[config.mk]
export PLATFORM = ihp-sg13g2
export DESIGN_NAME = fft_input_buffer
export DESIGN_NICKNAME = d
export VERILOG_FILES = /design/src/rtl/fft_pkg.sv /design/src/rtl/fft_frame_bank.sv /design/src/rtl/fft_input_buffer.sv
export SDC_FILE = /design/constraint.sdc
export NUM_CORES = 1
export LEC_CHECK = 0
export ABC_AREA = 1
export BUFFER_PORTS_ARGS = -buffer_cell sg13g2_buf_2
export CAP_MARGIN = 20
export CORE_AREA = 22 22 307 310
export DETAILED_ROUTE_END_ITERATION = 10
export DIE_AREA = 0 0 329 332
export PLACE_DENSITY = 0.83
export SYNTH_ARGS = -nofsm -noshare
export SYNTH_HDL_FRONTEND = slang
export SYNTH_SLANG_ARGS = --single-unit
[constraint.sdc]
create_clock -name clk -period 1.2 [get_ports clk]
set_clock_uncertainty 0.05 [all_clocks]
set_input_delay 0.18 -clock clk [delete_from_list [all_inputs] [get_ports clk]]
set_output_delay 0.18 -clock clk [all_outputs]
set_load 0.01 [all_outputs]
[src/rtl/fft_pkg.sv]
// Shared constants and helpers for the 8-point FFT datapath.
package fft_pkg;

   localparam int unsigned FFT_POINTS = 8;
   localparam int unsigned FFT_LOG2   = 3;

   function automatic int unsigned sample_width(input int unsigned n);
      return 32'd1 << n;
   endfunction

   function automatic logic [FFT_LOG2-1:0] bitrev3(input logic [FFT_LOG2-1:0] idx);
      return {idx[0], idx[1], idx[2]};
   endfunction

endpackage

[src/rtl/fft_frame_bank.sv]
// One frame bank: 8 complex entries plus a full flag.
// Read ports present the entries in bit-reversed lane order.
module fft_frame_bank
   import fft_pkg::*;
#(
   parameter int unsigned W = 16
) (
   input  logic                  clk,
   input  logic                  rst,
   input  logic                  we_i,
   input  logic [FFT_LOG2-1:0]   widx_i,
   input  logic [W-1:0]          wr_re_i,
   input  logic [W-1:0]          wr_im_i,
   input  logic                  set_full_i,
   input  logic                  clr_full_i,
   output logic                  full_o,
   output logic [FFT_POINTS*W-1:0] rd_re_o,
   output logic [FFT_POINTS*W-1:0] rd_im_o
);

   logic [W-1:0] mem_re_q [FFT_POINTS];
   logic [W-1:0] mem_im_q [FFT_POINTS];
   logic         full_q;

   always_ff @(posedge clk) begin
      if (rst) begin
         for (int unsigned i = 0; i < FFT_POINTS; i++) begin
            mem_re_q[i] <= '0;
            mem_im_q[i] <= '0;
         end
      end else if (we_i) begin
         mem_re_q[widx_i] <= wr_re_i;
         mem_im_q[widx_i] <= wr_im_i;
      end
   end

   // set and clear are mutually exclusive: set needs !full, clear needs full
   always_ff @(posedge clk) begin
      if (rst)             full_q <= 1'b0;
      else if (set_full_i) full_q <= 1'b1;
      else if (clr_full_i) full_q <= 1'b0;
   end

   assign full_o = full_q;

   for (genvar k = 0; k < FFT_POINTS; k++) begin : g_lane
      assign rd_re_o[k*W +: W] = mem_re_q[bitrev3(FFT_LOG2'(k))];
      assign rd_im_o[k*W +: W] = mem_im_q[bitrev3(FFT_LOG2'(k))];
   end

endmodule

[src/rtl/fft_input_buffer.sv]
// Ping-pong input stage of the 8-point FFT: collects frames of 8 samples
// and presents each completed frame in bit-reversed order.
module fft_input_buffer
   import fft_pkg::*;
#(
   parameter  int unsigned N = 4,
   localparam int unsigned W = sample_width(N)
) (
   input  logic                    clk,
   input  logic                    rst,
   input  logic                    in_valid,
   output logic                    in_ready,
   input  logic [W-1:0]            in_r,
   input  logic [W-1:0]            in_i,
   output logic                    out_valid,
   input  logic                    out_ready,
   output logic [FFT_POINTS*W-1:0] out_r,
   output logic [FFT_POINTS*W-1:0] out_i
);

   logic                wr_sel_q, wr_sel_d;
   logic                rd_sel_q, rd_sel_d;
   logic [FFT_LOG2-1:0] wr_cnt_q, wr_cnt_d;

   logic [1:0]              bank_we, bank_set, bank_clr, bank_full;
   logic [FFT_POINTS*W-1:0] bank_re [2];
   logic [FFT_POINTS*W-1:0] bank_im [2];

   logic accept, consume;

   assign in_ready  = !bank_full[wr_sel_q];
   assign out_valid = bank_full[rd_sel_q];
   assign accept    = in_valid && in_ready;
   assign consume   = out_valid && out_ready;

   always_comb begin
      wr_sel_d = wr_sel_q;
      wr_cnt_d = wr_cnt_q;
      rd_sel_d = rd_sel_q;
      bank_we  = '0;
      bank_set = '0;
      bank_clr = '0;
      if (accept) begin
         bank_we[wr_sel_q] = 1'b1;
         wr_cnt_d          = wr_cnt_q + 3'd1;
         if (wr_cnt_q == 3'(FFT_POINTS - 1)) begin
            bank_set[wr_sel_q] = 1'b1;
            wr_sel_d           = ~wr_sel_q;
         end
      end
      if (consume) begin
         bank_clr[rd_sel_q] = 1'b1;
         rd_sel_d           = ~rd_sel_q;
      end
   end

   always_ff @(posedge clk) begin
      if (rst) begin
         wr_sel_q <= 1'b0;
         rd_sel_q <= 1'b0;
         wr_cnt_q <= '0;
      end else begin
         wr_sel_q <= wr_sel_d;
         rd_sel_q <= rd_sel_d;
         wr_cnt_q <= wr_cnt_d;
      end
   end

   for (genvar b = 0; b < 2; b++) begin : g_bank
      fft_frame_bank #(.W(W)) u_bank (
         .clk        (clk),
         .rst        (rst),
         .we_i       (bank_we[b]),
         .widx_i     (wr_cnt_q),
         .wr_re_i    (in_r),
         .wr_im_i    (in_i),
         .set_full_i (bank_set[b]),
         .clr_full_i (bank_clr[b]),
         .full_o     (bank_full[b]),
         .rd_re_o    (bank_re[b]),
         .rd_im_o    (bank_im[b])
      );
   end

   assign out_r = bank_re[rd_sel_q];
   assign out_i = bank_im[rd_sel_q];

endmodule

-- Word-level counts from Yosys, hierarchy flattened
Memories as Yosys holds them, arrays and structs flattened.
Cells that the tools add are included.
- add/sub/neg operators: 1
- multipliers: 0
- div/mod/pow operators: 0
- magnitude comparators: 5
- equal/unequal tests: 1
- shifts and indexed selects: 0
- multiplexer cells: 42
- bitwise gates (word level): 3
- reduce and logical (&&, ||, !) cells: 12
- operators by type and width (cell ; count):
    two-way mux 128 bit ; 6
    two-way mux 16 bit ; 4
    OR reduction 16 bit ; 4
    two-way mux 1 bit ; 22
    two-way mux 3 bit ; 4
    two-way mux 2 bit ; 4
    logical AND 1 bit ; 4
    < comparator 1 x 2 -> 1 bit (second input constant) ; 2
    nonzero test 2 bit ; 2
    adder 3 x 1 -> 3 bit (second input constant) ; 1
    equality test 3 bit (second input constant) ; 1
    demux 1 bit (select 1 bit) ; 2
    >= comparator 1 bit (second input constant) ; 2
    >= comparator 2 bit (second input constant) ; 1
    inverter 1 bit ; 2
    inverter 1 -> 2 bit ; 1
    AND reduction 2 bit ; 1
    zero test 1 bit ; 1
- flip-flop bits (word level): 7
- latch bits: 0
- memory bits (writable): 512
- ROM bits: 0
- input port bits: 36
- output and inout port bits: 258
- word-level logic and storage cells: 73
- memories kept: 4
- memories (memory ; depth ; width ; rd ports ; clocked after memory_dff ; wr ports ; RTL line ; text):
    g_bank[0].u_bank.mem_im_q ; 8 ; 16 ; 8 ; 0 ; 8 ; fft_frame_bank.sv:22 ; logic [W-1:0] mem_im_q [FFT_POINTS];
    g_bank[0].u_bank.mem_re_q ; 8 ; 16 ; 8 ; 0 ; 8 ; fft_frame_bank.sv:21 ; logic [W-1:0] mem_re_q [FFT_POINTS];
    g_bank[1].u_bank.mem_im_q ; 8 ; 16 ; 8 ; 0 ; 8 ; fft_frame_bank.sv:22 ;
    g_bank[1].u_bank.mem_re_q ; 8 ; 16 ; 8 ; 0 ; 8 ; fft_frame_bank.sv:21 ;

-- Longest topological paths before layout
Gate-level depths: netlist (run 1).
- word-level depth: 10
- depth in mapped cells: 9
- gate-level depth less buffers: 6

-- Cells and area by module
From an unflattened synthesis (run 1), not the netlist that was laid out.
- cells, all modules: 2680
- area, all modules: 50021.2 sq um
- modules (own cells, without submodules) (module ; times used ; cells each ; area an instance (sq um) ; sequential area each (sq um)):
    fft_frame_bank (g_bank[1].u_bank) ; 1 ; 1174 ; 22222.8 ; 12590.1
    fft_frame_bank (g_bank[0].u_bank) ; 1 ; 1174 ; 21925.2 ; 12590.1
    fft_input_buffer ; 1 ; 332 ; 5873.2 ; 244.9

-- Least setup slack after synthesis (run 1)
Ideal clock, no wire load.
- path type: register to register
- from: reg g_bank[0].u_bank.full_q
- to: mem g_bank[0].u_bank.mem_im_q[1][15]
- library setup time: 118 ps
- arrival: 887 ps
- required time: 1032 ps
- slack: 145 ps
- cell stages (with the launch flop): 10
- path buffers: 4
- period minus slack after synthesis: 1055 ps
- path through: dfrbpq_1 -> buf_8 -> nor3_2 -> buf_8 -> nand2_2 -> inv_8 -> buf_16 -> buf_16 -> nand3_1 -> nand2_1
- RTL lines (item ; RTL line ; text):
    start, declared ; fft_frame_bank.sv:23 ; logic full_q;
    start signal, assigned ; fft_frame_bank.sv:39 ; if (rst) full_q <= 1'b0;
    start signal, assigned ; fft_frame_bank.sv:40 ; else if (set_full_i) full_q <= 1'b1;
    start signal, assigned ; fft_frame_bank.sv:41 ; else if (clr_full_i) full_q <= 1'b0;
    end, declared ; fft_frame_bank.sv:22 ;

-- Final worst setup path (run 1)
- from: reg rd_sel_q
- to: out out_valid
- longest elaborated chain between the ends: 2
- RTL lines (item ; RTL line ; text):
    start, declared ; fft_input_buffer.sv:22 ; logic rd_sel_q, rd_sel_d;
    start signal, assigned ; fft_input_buffer.sv:64 ; rd_sel_q <= rd_sel_d;
    two-way mux 1 bit (not written as such) (2 in series) ; fft_input_buffer.sv:32 ; assign out_valid = bank_full[rd_sel_q];
    end, declared ; fft_input_buffer.sv:15 ; output logic out_valid,
No other way between the ends. The select of a mux whose other input is x is not followed.

==> flow_metrics.py, run 1 <==
metrics = {
    "hold_path": {
        "worst_hold_path_type": "input pin to flip-flop",
        "hold_path_end": "g_bank[1].u_bank.mem_re_q[2][15]",
        "min_path_cells": 3,
        "hold_start": "in_r[15]",
    },
    "synthesis": {
        "synth.area.top_cells": "dfrbpq_1 54%, nand2_1 15%, mux2_1 9.8%, nand3_1 9.2%, buf_2 2.7%",
        "ys_seq_area_share_pct": 53.54,
        "ys_warn_count": 1,
        "netlist_area_um2": 47490,
        "yosysTopAreaCellShare_pct": 53.54,
        "ys_ff_latch": 519,
        "synth.distinct_cells": 24,
        "post-synth-top-area-cell": "dfrbpq_1",
        "syn-instance-count": 2666,
        "avgSynthCellArea_um2": 17.81,
    },
    "critical_path": {
        "r2r-start": "wr_cnt_q[2]",
        "path_class": "flip-flop to output pin",
        "rr_endpoint": "g_bank[0].u_bank.mem_re_q[1][1]",
        "worstSetupStartpointType": "flip-flop",
        "crit_path_end_kind": "output pin",
        "cp_max_fo": 8,
        "critical_path_required_ns": 0.97,
        "r2r_setup_slack_ns": -0.09,
        "r2r_cells": 9,
        "cp.arrival_ns": 1.19,
    },
    "finish": {
        "nFillCells": 2673,
        "drive_gt1_share_pct": 26.52,
        "final_common_cell": "nand2_1",
        "synthToLayoutAreaGrowth_pct": 36.10,
        "finalCoreUtilization_pct": 79.04,
        "antenna_cells": 0,
        "final_cell_mix": "869 x nand2_1, 519 x tiehi, 515 x dfrbpq_1",
        "design_area_um2": 64630,
        "fin_nets": 3860,
    },
    "power": {
        "power_mw": 43.33,
        "leakage_nw": 1789,
        "p_per_area_nw_per_um2": 670.5,
        "ir_drop_mv": 12.77,
    },
    "detailed_routing": {
        "drc": 0,
        "firstDrtPassIters": 5,
        "drt-total-wl_um": 130500,
        "vias_per_cell": 6.240,
        "post_drt_wl_per_cell_um": 34.00,
        "via_count": 23950,
        "ant_nets": 0,
        "drtIter0Drc": 1984,
    },
    "floorplan": {
        "core-area_um2": 81770,
        "die_w_um": 329,
        "top_level_ports": 294,
        "taps": 0,
        "start_util_pct": 58.07,
        "design.die.area_um2": 109200,
        "die_h_um": 332,
        "rows": 76,
    },
    "timing": {
        "tightestPinTransition_ns": 0.3216,
        "slew-limit-headroom_pct": 87.17,
        "hold_viol": 0,
        "finalCriticalPeriod_ns": 1.418,
        "timing.final.crit_share_pct": 118.2,
        "fin_ws_ns": -0.2178,
        "fmax_mhz": 705.3,
        "drv_slew": 0,
        "setup_viol": 316,
        "holdWs_ns": 0.04492,
        "rsz0062_at_grt": "yes",
        "drv_fanout": 1,
    },
    "cts": {
        "clkSinkCount": 519,
        "cts_htree_levels": 4,
        "cts_buffer_depth": 3,
        "cts_tree": "built",
        "cts-root-buf": "buf_16",
        "clk_latency_ns": 0.33,
        "cts_buffers": 82,
        "cts.clk_slew.worst_paths_ns": 0.03,
    },
    "grt": {
        "grt_usage_pct": 13.43,
        "first_global_vias": 22300,
        "antenna_found_initial": 0,
        "grt_pass1_wl_um": 171500,
        "grt_overflow_total": 0,
        "grt_max_degree": 17,
    },
    "status": {
        "violations": "fanout limit, setup timing",
        "status": "finished, violations left",
    },
    "placement": {
        "dp_hpwl_um": 82390,
        "dp_slack_ns": -0.1732,
        "placed_area_um2": 54620,
        "place.gp.congestion": 0.5606,
        "portBuffers": 293,
    },
    "job": {
        "maxCapViolations": 0,
    },
}
-- synthesized netlist by cell type --
| cell | number |
|---|---|
| nand3_1 | 484 |
| mux2_1 | 256 |
| o21ai_1 | 3 |
| buf_4 | 60 |
| a21oi_1 | 22 |
| nor2b_2 | 2 |
| xnor2_1 | 1 |
| nor2_1 | 7 |
| inv_8 | 1 |
| nor2_2 | 5 |
| tiehi | 1 |
| buf_8 | 47 |
| nand2_2 | 62 |
| nor3_2 | 5 |
| inv_4 | 2 |
| nor3_1 | 1 |
| nor2b_1 | 1 |
| inv_2 | 3 |
| buf_16 | 26 |
| buf_1 | 4 |
| inv_1 | 5 |
| buf_2 | 142 |
| nand2_1 | 1007 |
| dfrbpq_1 | 519 |
-- worst max path at each step --
stage | startpoint | endpoint | slack, ns | cells past startpoint
2_1_floorplan | g_bank[0].u_bank.full_o | g_bank[0].u_bank.mem_im_q[1][15] | 0.15 | 9
5_1_grt | rd_sel_q | out_i[26] | -0.33 | 5
6_report | rd_sel_q | out_valid | -0.22 | 7
3_5_place_dp | rd_sel_q | out_r[101] | -0.17 | 6
4_1_cts | rd_sel_q | out_r[121] | -0.25 | 6
3_3_place_gp | in_valid | g_bank[0].u_bank.mem_re_q[2][7] | -0.1 | 9
-- registers in the layout, indices dropped and copies added, names as in the netlist --
register	flops
rd_sel_q	1
g_bank.u_bank.full_o	2
wr_cnt_q	3
g_bank.u_bank.mem_re_q	256
g_bank.u_bank.mem_im_q	256
wr_sel_q	1
-- report_power, final --
part           internal [mW]  switching [mW]
registers               23.6          0.0722
clock network           11.7            5.72
logic                  0.862            1.31
total                   36.2            7.10
-- kinds of logic after synthesis --
family,after synthesis,share of synthesized area (%)
flops,519,53.54
xor+xnor,1,0.03057
buf+inv,290,9.613
mux,256,9.781
compound gates,25,0.4776
simple gates,1574,26.54
other cells,1,0.01528
-- per-stage QoR --
step	TNS, ns	instances
6_report	-39.24	3838
5_1_grt	-77.22	3838
4_1_cts	-46.47	3763
3_5_place_dp	-21.63	3621
3_3_place_gp	-9.715	3617
2_1_floorplan	0	3184
-- metal layers --
metal | GRT usage [%] | wire (um) | up-vias
Metal2 | 34.88 | 66860 | 11440
Metal5 | 0.01568 | 119 | -
Metal4 | 1.291 | 13230 | 28
Metal1 | - | - | 10930
Metal3 | 19.21 | 50260 | 1556
-- final cells by class --
class	count	area (um2)	area share [%]
sequential	519	25430	39.35
clock inverter	1	5.443	0.008422
timing repair buffer	835	12800	19.80
tie	519	3767	5.828
inverter	11	108.9	0.1684
multi-input combinational	1856	18120	28.04
clock buffer	97	4400	6.808
-- what timing repair did --
| action | 4_1_cts | 5_1_grt |
|---|---|---|
| endpoints found under the hold margin | 19 | 0 |
| setup endpoints to repair | 654 | 625 |
| resized for setup | 144 | 430 |
| hold buffers | 14 | 0 |
| setup buffers | 32 | 81 |
| pin swaps | 15 | 111 |
-- critical path, stage by stage (launching register included) --
cell	delay [ns]
dfrbpq_2	0.21
buf_16	0.10
buf_16	0.08
buf_16	0.08
buf_8	0.07
o21ai_1	0.10
buf_2	0.14
buf_8	0.09
Power figures use the tool's default switching activity.
==> inputs of run 2 (changes only) <==
--- a/config.mk
+++ b/config.mk
@@ -5,12 +5,11 @@
 export SDC_FILE = /design/constraint.sdc
 export NUM_CORES = 1
 export LEC_CHECK = 0
-export ABC_AREA = 1
 export BUFFER_PORTS_ARGS = -buffer_cell sg13g2_buf_2
 export CAP_MARGIN = 20
-export CORE_AREA = 22 22 307 310
+export CORE_AREA = 22 22 308 311
 export DETAILED_ROUTE_END_ITERATION = 10
-export DIE_AREA = 0 0 329 332
+export DIE_AREA = 0 0 330 333
 export PLACE_DENSITY = 0.83
 export SYNTH_ARGS = -nofsm -noshare
 export SYNTH_HDL_FRONTEND = slang
==> flow_metrics.py, run 2 <==
metrics = {
    "status": {
        "status": "finished, violations left",
        "violations": "fanout limit, setup timing",
    },
    "power": {
        "leakage_nw": 1858,
        "p_per_area_nw_per_um2": 693.3,
        "ir_drop_mv": 9.555,
        "power_mw": 42.25,
    },
    "critical_path": {
        "cpPeakStageDelay_ns": 0.20,
        "crit_path_end_kind": "output pin",
        "crit_path_cell_trace": "buf_8 > buf_16 > buf_8 > buf_8 > mux2_1 > buf_2",
        "cp.arrival_ns": 1.19,
        "worstSetupStartpointType": "flip-flop",
        "path_class": "flip-flop to output pin",
        "cp_max_fo": 8,
        "crit_family": "buffers and inverters",
        "cpMaxStageDelayCell": "dfrbpq_2",
        "cpMostUsedCell": "buf_8",
        "critical_path_required_ns": 0.97,
        "critical_path_buf_inv_count": 5,
    },
    "placement": {
        "dpl.cell_count": 3030,
        "portBuffers": 293,
        "dp_hpwl_um": 74890,
        "place.gp.congestion": 0.5447,
    },
    "timing": {
        "hold_viol": 0,
        "setup_viol": 299,
        "fin_ws_ns": -0.2188,
        "rsz0062_at_grt": "yes",
        "drv_fanout": 1,
        "finalCriticalPeriod_ns": 1.419,
        "fmax_mhz": 704.8,
        "tns_ns": -34.49,
        "timing.final.crit_share_pct": 118.2,
        "slew-limit-headroom_pct": 90.81,
        "drv_slew": 0,
        "tightestPinTransition_ns": 0.2303,
    },
    "hold_path": {
        "worst_hold_path_type": "input pin to flip-flop",
    },
    "synthesis": {
        "synth_xor_area_share_pct": 0,
        "netlist_area_um2": 47910,
        "synth.area.top_cells": "dfrbpq_1 53%, mux2_1 29%, nor2b_1 10%, buf_8 2.2%, buf_1 1.6%",
        "yosysTopAreaCellShare_pct": 53.07,
        "ys_ff_latch": 519,
        "synth_comb_area_leader": "multiplexers",
        "post-synth-top-area-cell": "dfrbpq_1",
        "synth_simple_gate_area_share_pct": 11.26,
        "syn-instance-count": 2122,
        "avgSynthCellArea_um2": 22.58,
        "synth_compound_area_share_pct": 0.2044,
        "synth.most_common_cell": "mux2_1",
        "synth.mux.area_fraction_pct": 29.16,
        "synth.distinct_cells": 29,
        "ys_warn_count": 1,
        "ys_seq_area_share_pct": 53.07,
        "synth_common_cells": "770 x mux2_1, 545 x nor2b_1, 519 x dfrbpq_1, 107 x buf_1, 46 x buf_2",
        "synth_ff_type": "dfrbpq_1",
    },
    "detailed_routing": {
        "drc": 0,
        "wl_metal3_um": 42590,
        "drtIter0Drc": 813,
        "wl_metal4_um": 2658,
        "route.layer.metal2.wl_um": 54250,
        "vias_per_cell": 5.598,
        "firstDrtPassIters": 5,
        "ant_nets": 0,
        "via_count": 17670,
        "post_drt_wl_per_cell_um": 31.53,
        "drt-total-wl_um": 99510,
    },
    "floorplan": {
        "rows": 76,
        "die_h_um": 333,
        "design.die.area_um2": 109900,
        "taps": 0,
        "die_w_um": 330,
        "start_util_pct": 58.39,
        "core-area_um2": 82050,
        "top_level_ports": 294,
    },
    "finish": {
        "antenna_cells": 0,
        "largestRegisters": "g_bank.u_bank.mem_im_q x256, g_bank.u_bank.mem_re_q x256, wr_cnt_q x3",
        "drive_gt1_share_pct": 20.41,
        "nFillCells": 3171,
        "multi_input_area_um2": 19540,
        "seq_area_um2": 25430,
        "finalCoreUtilization_pct": 74.28,
        "fin_nets": 3178,
        "fin_cells": 3156,
        "synthToLayoutAreaGrowth_pct": 27.21,
        "final_common_cell": "mux2_1",
        "final_cell_mix": "738 x mux2_1, 545 x nor2b_1, 519 x tiehi",
    },
    "cts": {
        "cts_htree_levels": 4,
        "cts_buffer_depth": 3,
        "cts_buffers": 82,
        "cts-root-buf": "buf_16",
        "cts_tree": "built",
        "clk_latency_ns": 0.32,
        "cts.clk_slew.worst_paths_ns": 0.02,
        "clkSinkCount": 519,
        "cts-hold-fix-buffers": 0,
    },
    "grt": {
        "grt_usage_pct": 11.70,
        "grt_max_degree": 17,
        "first_global_vias": 19190,
        "grt_overflow_total": 0,
        "grt_pass1_wl_um": 148900,
        "antenna_found_initial": 0,
    },
    "job": {
        "maxCapViolations": 0,
    },
}
-- run 2: cell types whose count changed after synthesis, sizes merged, moves of 7 or more --
cell / change
nor2b: +545
nand2: -1065
nand4: +8
a21oi: -17
nor2: -7
buf: -47
mux2: +514
nand3: -481
-- run 2: where the power goes --
group | total, mW | switching, mW | internal [mW]
sequential | 23.7 | 0.0522 | 23.7
clock | 17.2 | 5.43 | 11.7
combinational | 1.40 | 0.879 | 0.519
total | 42.3 | 6.36 | 35.9
-- run 2: area by class of cell --
| cell class | count | share of cell area (%) |
|---|---|---|
| repair buffers | 650 | 12.76 |
| clock inverters | 1 | 0.008931 |
| multi-input cells | 1365 | 32.05 |
| clock buffers | 97 | 7.219 |
| inverters | 5 | 0.04465 |
| flip-flops and latches | 519 | 41.73 |
| tie cells | 519 | 6.180 |
-- run 2: per-stage QoR --
step / cell area, um2 / hold slack (ns) / worst slack, ns
floorplan: 51670 / 0.2915 / 0.06926
global placement: 55310 / 0.3208 / -0.1203
detailed placement: 55350 / 0.3223 / -0.3863
CTS: 60920 / 0.006407 / -0.2609
global route: 60950 / 0.02408 / -0.3107
finish: 60950 / 0.05316 / -0.2188
-- run 2: worst min-delay path: stages --
cell and delay, ns:
buf_2 0.06, nand2_1 0.05, nand2_1 0.04, a21oi_1 0.05
-- run 2: cell families after synthesis --
family / Yosys count
DFF: 519
buffers and inverters: 237
and+or+nand+nor: 585
AOI/OAI and AO/OA: 10
other: 1
muxes: 770
-- run 2: path summary, 6_finish.rpt --
| kind | start | endpoint | slack [ns] | cells past startpoint |
|---|---|---|---|---|
| worst min-delay path | out_ready | g_bank[1].u_bank.full_o | 0.05 | 4 |
| worst min register to register | g_bank[1].u_bank.mem_re_q[3][5] | g_bank[1].u_bank.mem_re_q[3][5] | 0.33 | 2 |
| worst max-delay path | rd_sel_q | out_r[64] | -0.22 | 6 |
| worst max register to register | wr_cnt_q[1] | g_bank[0].u_bank.mem_re_q[7][5] | -0.03 | 6 |
-- run 2: per-layer routing --
| layer | track usage (%) | vias up | part of all wire, % |
|---|---|---|---|
| Metal1 | - | 9101 | - |
| Metal2 | 29.74 | 8230 | 55 |
| Metal3 | 18.02 | 333 | 43 |
| Metal4 | 0.1929 | 2 | 2.7 |
| Metal5 | 0 | - | 0.010 |
-- run 2: timing repair --
| item | in CTS | in global routing |
|---|---|---|
| gates resized for setup | 124 | 16 |
| cloned | 0 | 0 |
| setup endpoints to repair | 566 | 682 |
| pin swaps | 7 | 0 |
| setup buffers | 28 | 1 |
| endpoints found under the hold margin | 0 | 0 |
==> inputs of run 3 (changes only) <==
==> constraint.sdc (replaced) <==
create_clock -name clk -period 1.2 [get_ports clk]
set_clock_uncertainty 0.05 [all_clocks]
set_input_delay 0 -clock clk [delete_from_list [all_inputs] [get_ports clk]]
set_output_delay 0 -clock clk [all_outputs]
set_load 0.01 [all_outputs]
==> flow_metrics.py, run 3 (synthesized netlist as in run 2, its figures left out) <==
metrics = {
    "status": {
        "status": "finished, violations left",
        "violations": "fanout limit, setup timing",
    },
    "job": {
        "maxCapViolations": 0,
    },
    "detailed_routing": {
        "wl_metal4_um": 4127,
        "route.layer.metal2.wl_um": 59450,
        "post_drt_wl_per_cell_um": 33.37,
        "drt-total-wl_um": 107300,
        "wl_metal3_um": 43680,
        "via_count": 18400,
        "ant_nets": 0,
        "vias_per_cell": 5.726,
        "firstDrtPassIters": 5,
        "drc": 0,
        "drtIter0Drc": 959,
    },
    "timing": {
        "fin_ws_ns": -0.1383,
        "hold_viol": 0,
        "tns_ns": -3.598,
        "drv_slew": 0,
        "setup_viol": 149,
        "drv_fanout": 1,
        "tightestPinTransition_ns": 0.2369,
        "timing.final.crit_share_pct": 111.5,
        "slew-limit-headroom_pct": 90.55,
        "finalCriticalPeriod_ns": 1.338,
        "fmax_mhz": 747.2,
        "rsz0062_at_grt": "yes",
    },
    "cts": {
        "cts_buffers": 82,
        "cts_htree_levels": 4,
        "cts.clk_slew.worst_paths_ns": 0.03,
        "cts_buffer_depth": 3,
        "clkSinkCount": 519,
        "cts_tree": "built",
        "cts-root-buf": "buf_16",
        "clk_latency_ns": 0.32,
    },
    "grt": {
        "antenna_found_initial": 0,
        "grt_util_metal2_pct": 30.28,
        "grt_usage_pct": 11.81,
        "use_metal3_pct": 17.89,
        "grt_max_degree": 17,
        "metal4_usage_pct": 0.2932,
        "grt_pass1_wl_um": 150300,
        "grt_overflow_total": 0,
        "first_global_vias": 19400,
        "busiest_layer": "Metal2",
    },
    "placement": {
        "portBuffers": 293,
        "dp_hpwl_um": 74240,
        "dpl.cell_count": 3008,
        "dp_slack_ns": -0.1393,
        "place.gp.congestion": 0.5500,
    },
    "finish": {
        "seq_area_um2": 25430,
        "nFillCells": 2864,
        "largestRegisters": "g_bank.u_bank.mem_im_q x256, g_bank.u_bank.mem_re_q x256, wr_cnt_q x3",
        "multi_input_area_um2": 19560,
        "synthToLayoutAreaGrowth_pct": 32.06,
        "drive_gt1_share_pct": 20.44,
        "finalCoreUtilization_pct": 77.11,
        "fin_cells": 3214,
        "antenna_cells": 0,
        "fin_nets": 3236,
        "final_common_cell": "mux2_1",
        "final_cell_mix": "735 x mux2_1, 545 x nor2b_1, 519 x tiehi",
    },
    "power": {
        "ir_drop_mv": 14.18,
        "leakage_nw": 1806,
        "p_per_area_nw_per_um2": 672.6,
    },
    "floorplan": {
        "die_h_um": 333,
        "start_util_pct": 58.39,
        "rows": 76,
        "taps": 0,
        "top_level_ports": 294,
        "design.die.area_um2": 109900,
        "die_w_um": 330,
        "core-area_um2": 82050,
    },
    "critical_path": {
        "crit_path_end_kind": "flip-flop",
        "cp.arrival_ns": 1.45,
        "critical_path_required_ns": 1.32,
        "r2r_setup_slack_ns": -0.14,
        "path_class": "flip-flop to flip-flop",
        "cp_max_fo": 6,
        "worstSetupStartpointType": "flip-flop",
    },
    "hold_path": {
        "worst_hold_path_type": "input pin to flip-flop",
    },
}
-- run 3: layout make-up --
| type | instances | share of cell area (%) |
|---|---|---|
| Multi-Input combinational cell | 1365 | 30.91 |
| Clock buffer | 97 | 6.954 |
| Inverter | 5 | 0.04302 |
| Tie cell | 519 | 5.953 |
| Clock inverter | 1 | 0.008603 |
| Sequential cell | 519 | 40.20 |
| Timing Repair Buffer | 708 | 15.93 |
-- run 3: path summary, 6_finish.rpt --
check	from	end	cells after the start
max	wr_cnt_q[1]	wr_sel_q	6
min	in_valid	g_bank[1].u_bank.mem_re_q[3][8]	5
max reg2reg	wr_cnt_q[1]	wr_sel_q	6
min reg2reg	g_bank[0].u_bank.mem_re_q[1][5]	g_bank[0].u_bank.mem_re_q[1][5]	2
-- run 3: timing repair --
item                       in CTS  in global routing
setup buffers                  25                 49
resized for setup             152                170
setup endpoints to repair     499                598
cloned                          0                  0
hold endpoints to repair      242                  0
hold buffers                   35                  0
pin swaps                      11                 12
-- run 3: stage by stage --
stage	hold WS [ns]	power (mW)	area, um2
floorplan	0.1115	24.72	51670
global placement	0.1810	25.14	54610
detailed placement	0.1759	25.17	54620
CTS	0.03029	42.33	61160
global route	0.07180	43.29	63270
finish	0.1091	42.55	63270
-- run 3: where the power goes --
part / internal (mW) / switching, mW
combinational: 0.603 / 0.927
sequential: 23.6 / 0.0562
clock: 11.7 / 5.59
total: 36.0 / 6.58
-- run 3: per-layer routing --
metal | vias up | share of wire (%)
Metal5 | - | 0.0028
Metal4 | 2 | 3.8
Metal3 | 454 | 41
Metal2 | 8742 | 55
Metal1 | 9206 | -
-- run 3: critical path, cell delays in order, from the launching register on --
cell and delay (ns):
dfrbpq_2 0.21, buf_1 0.09, nand4_1 0.14, buf_2 0.14, or3_2 0.28, buf_1 0.11
a221oi_1 0.17
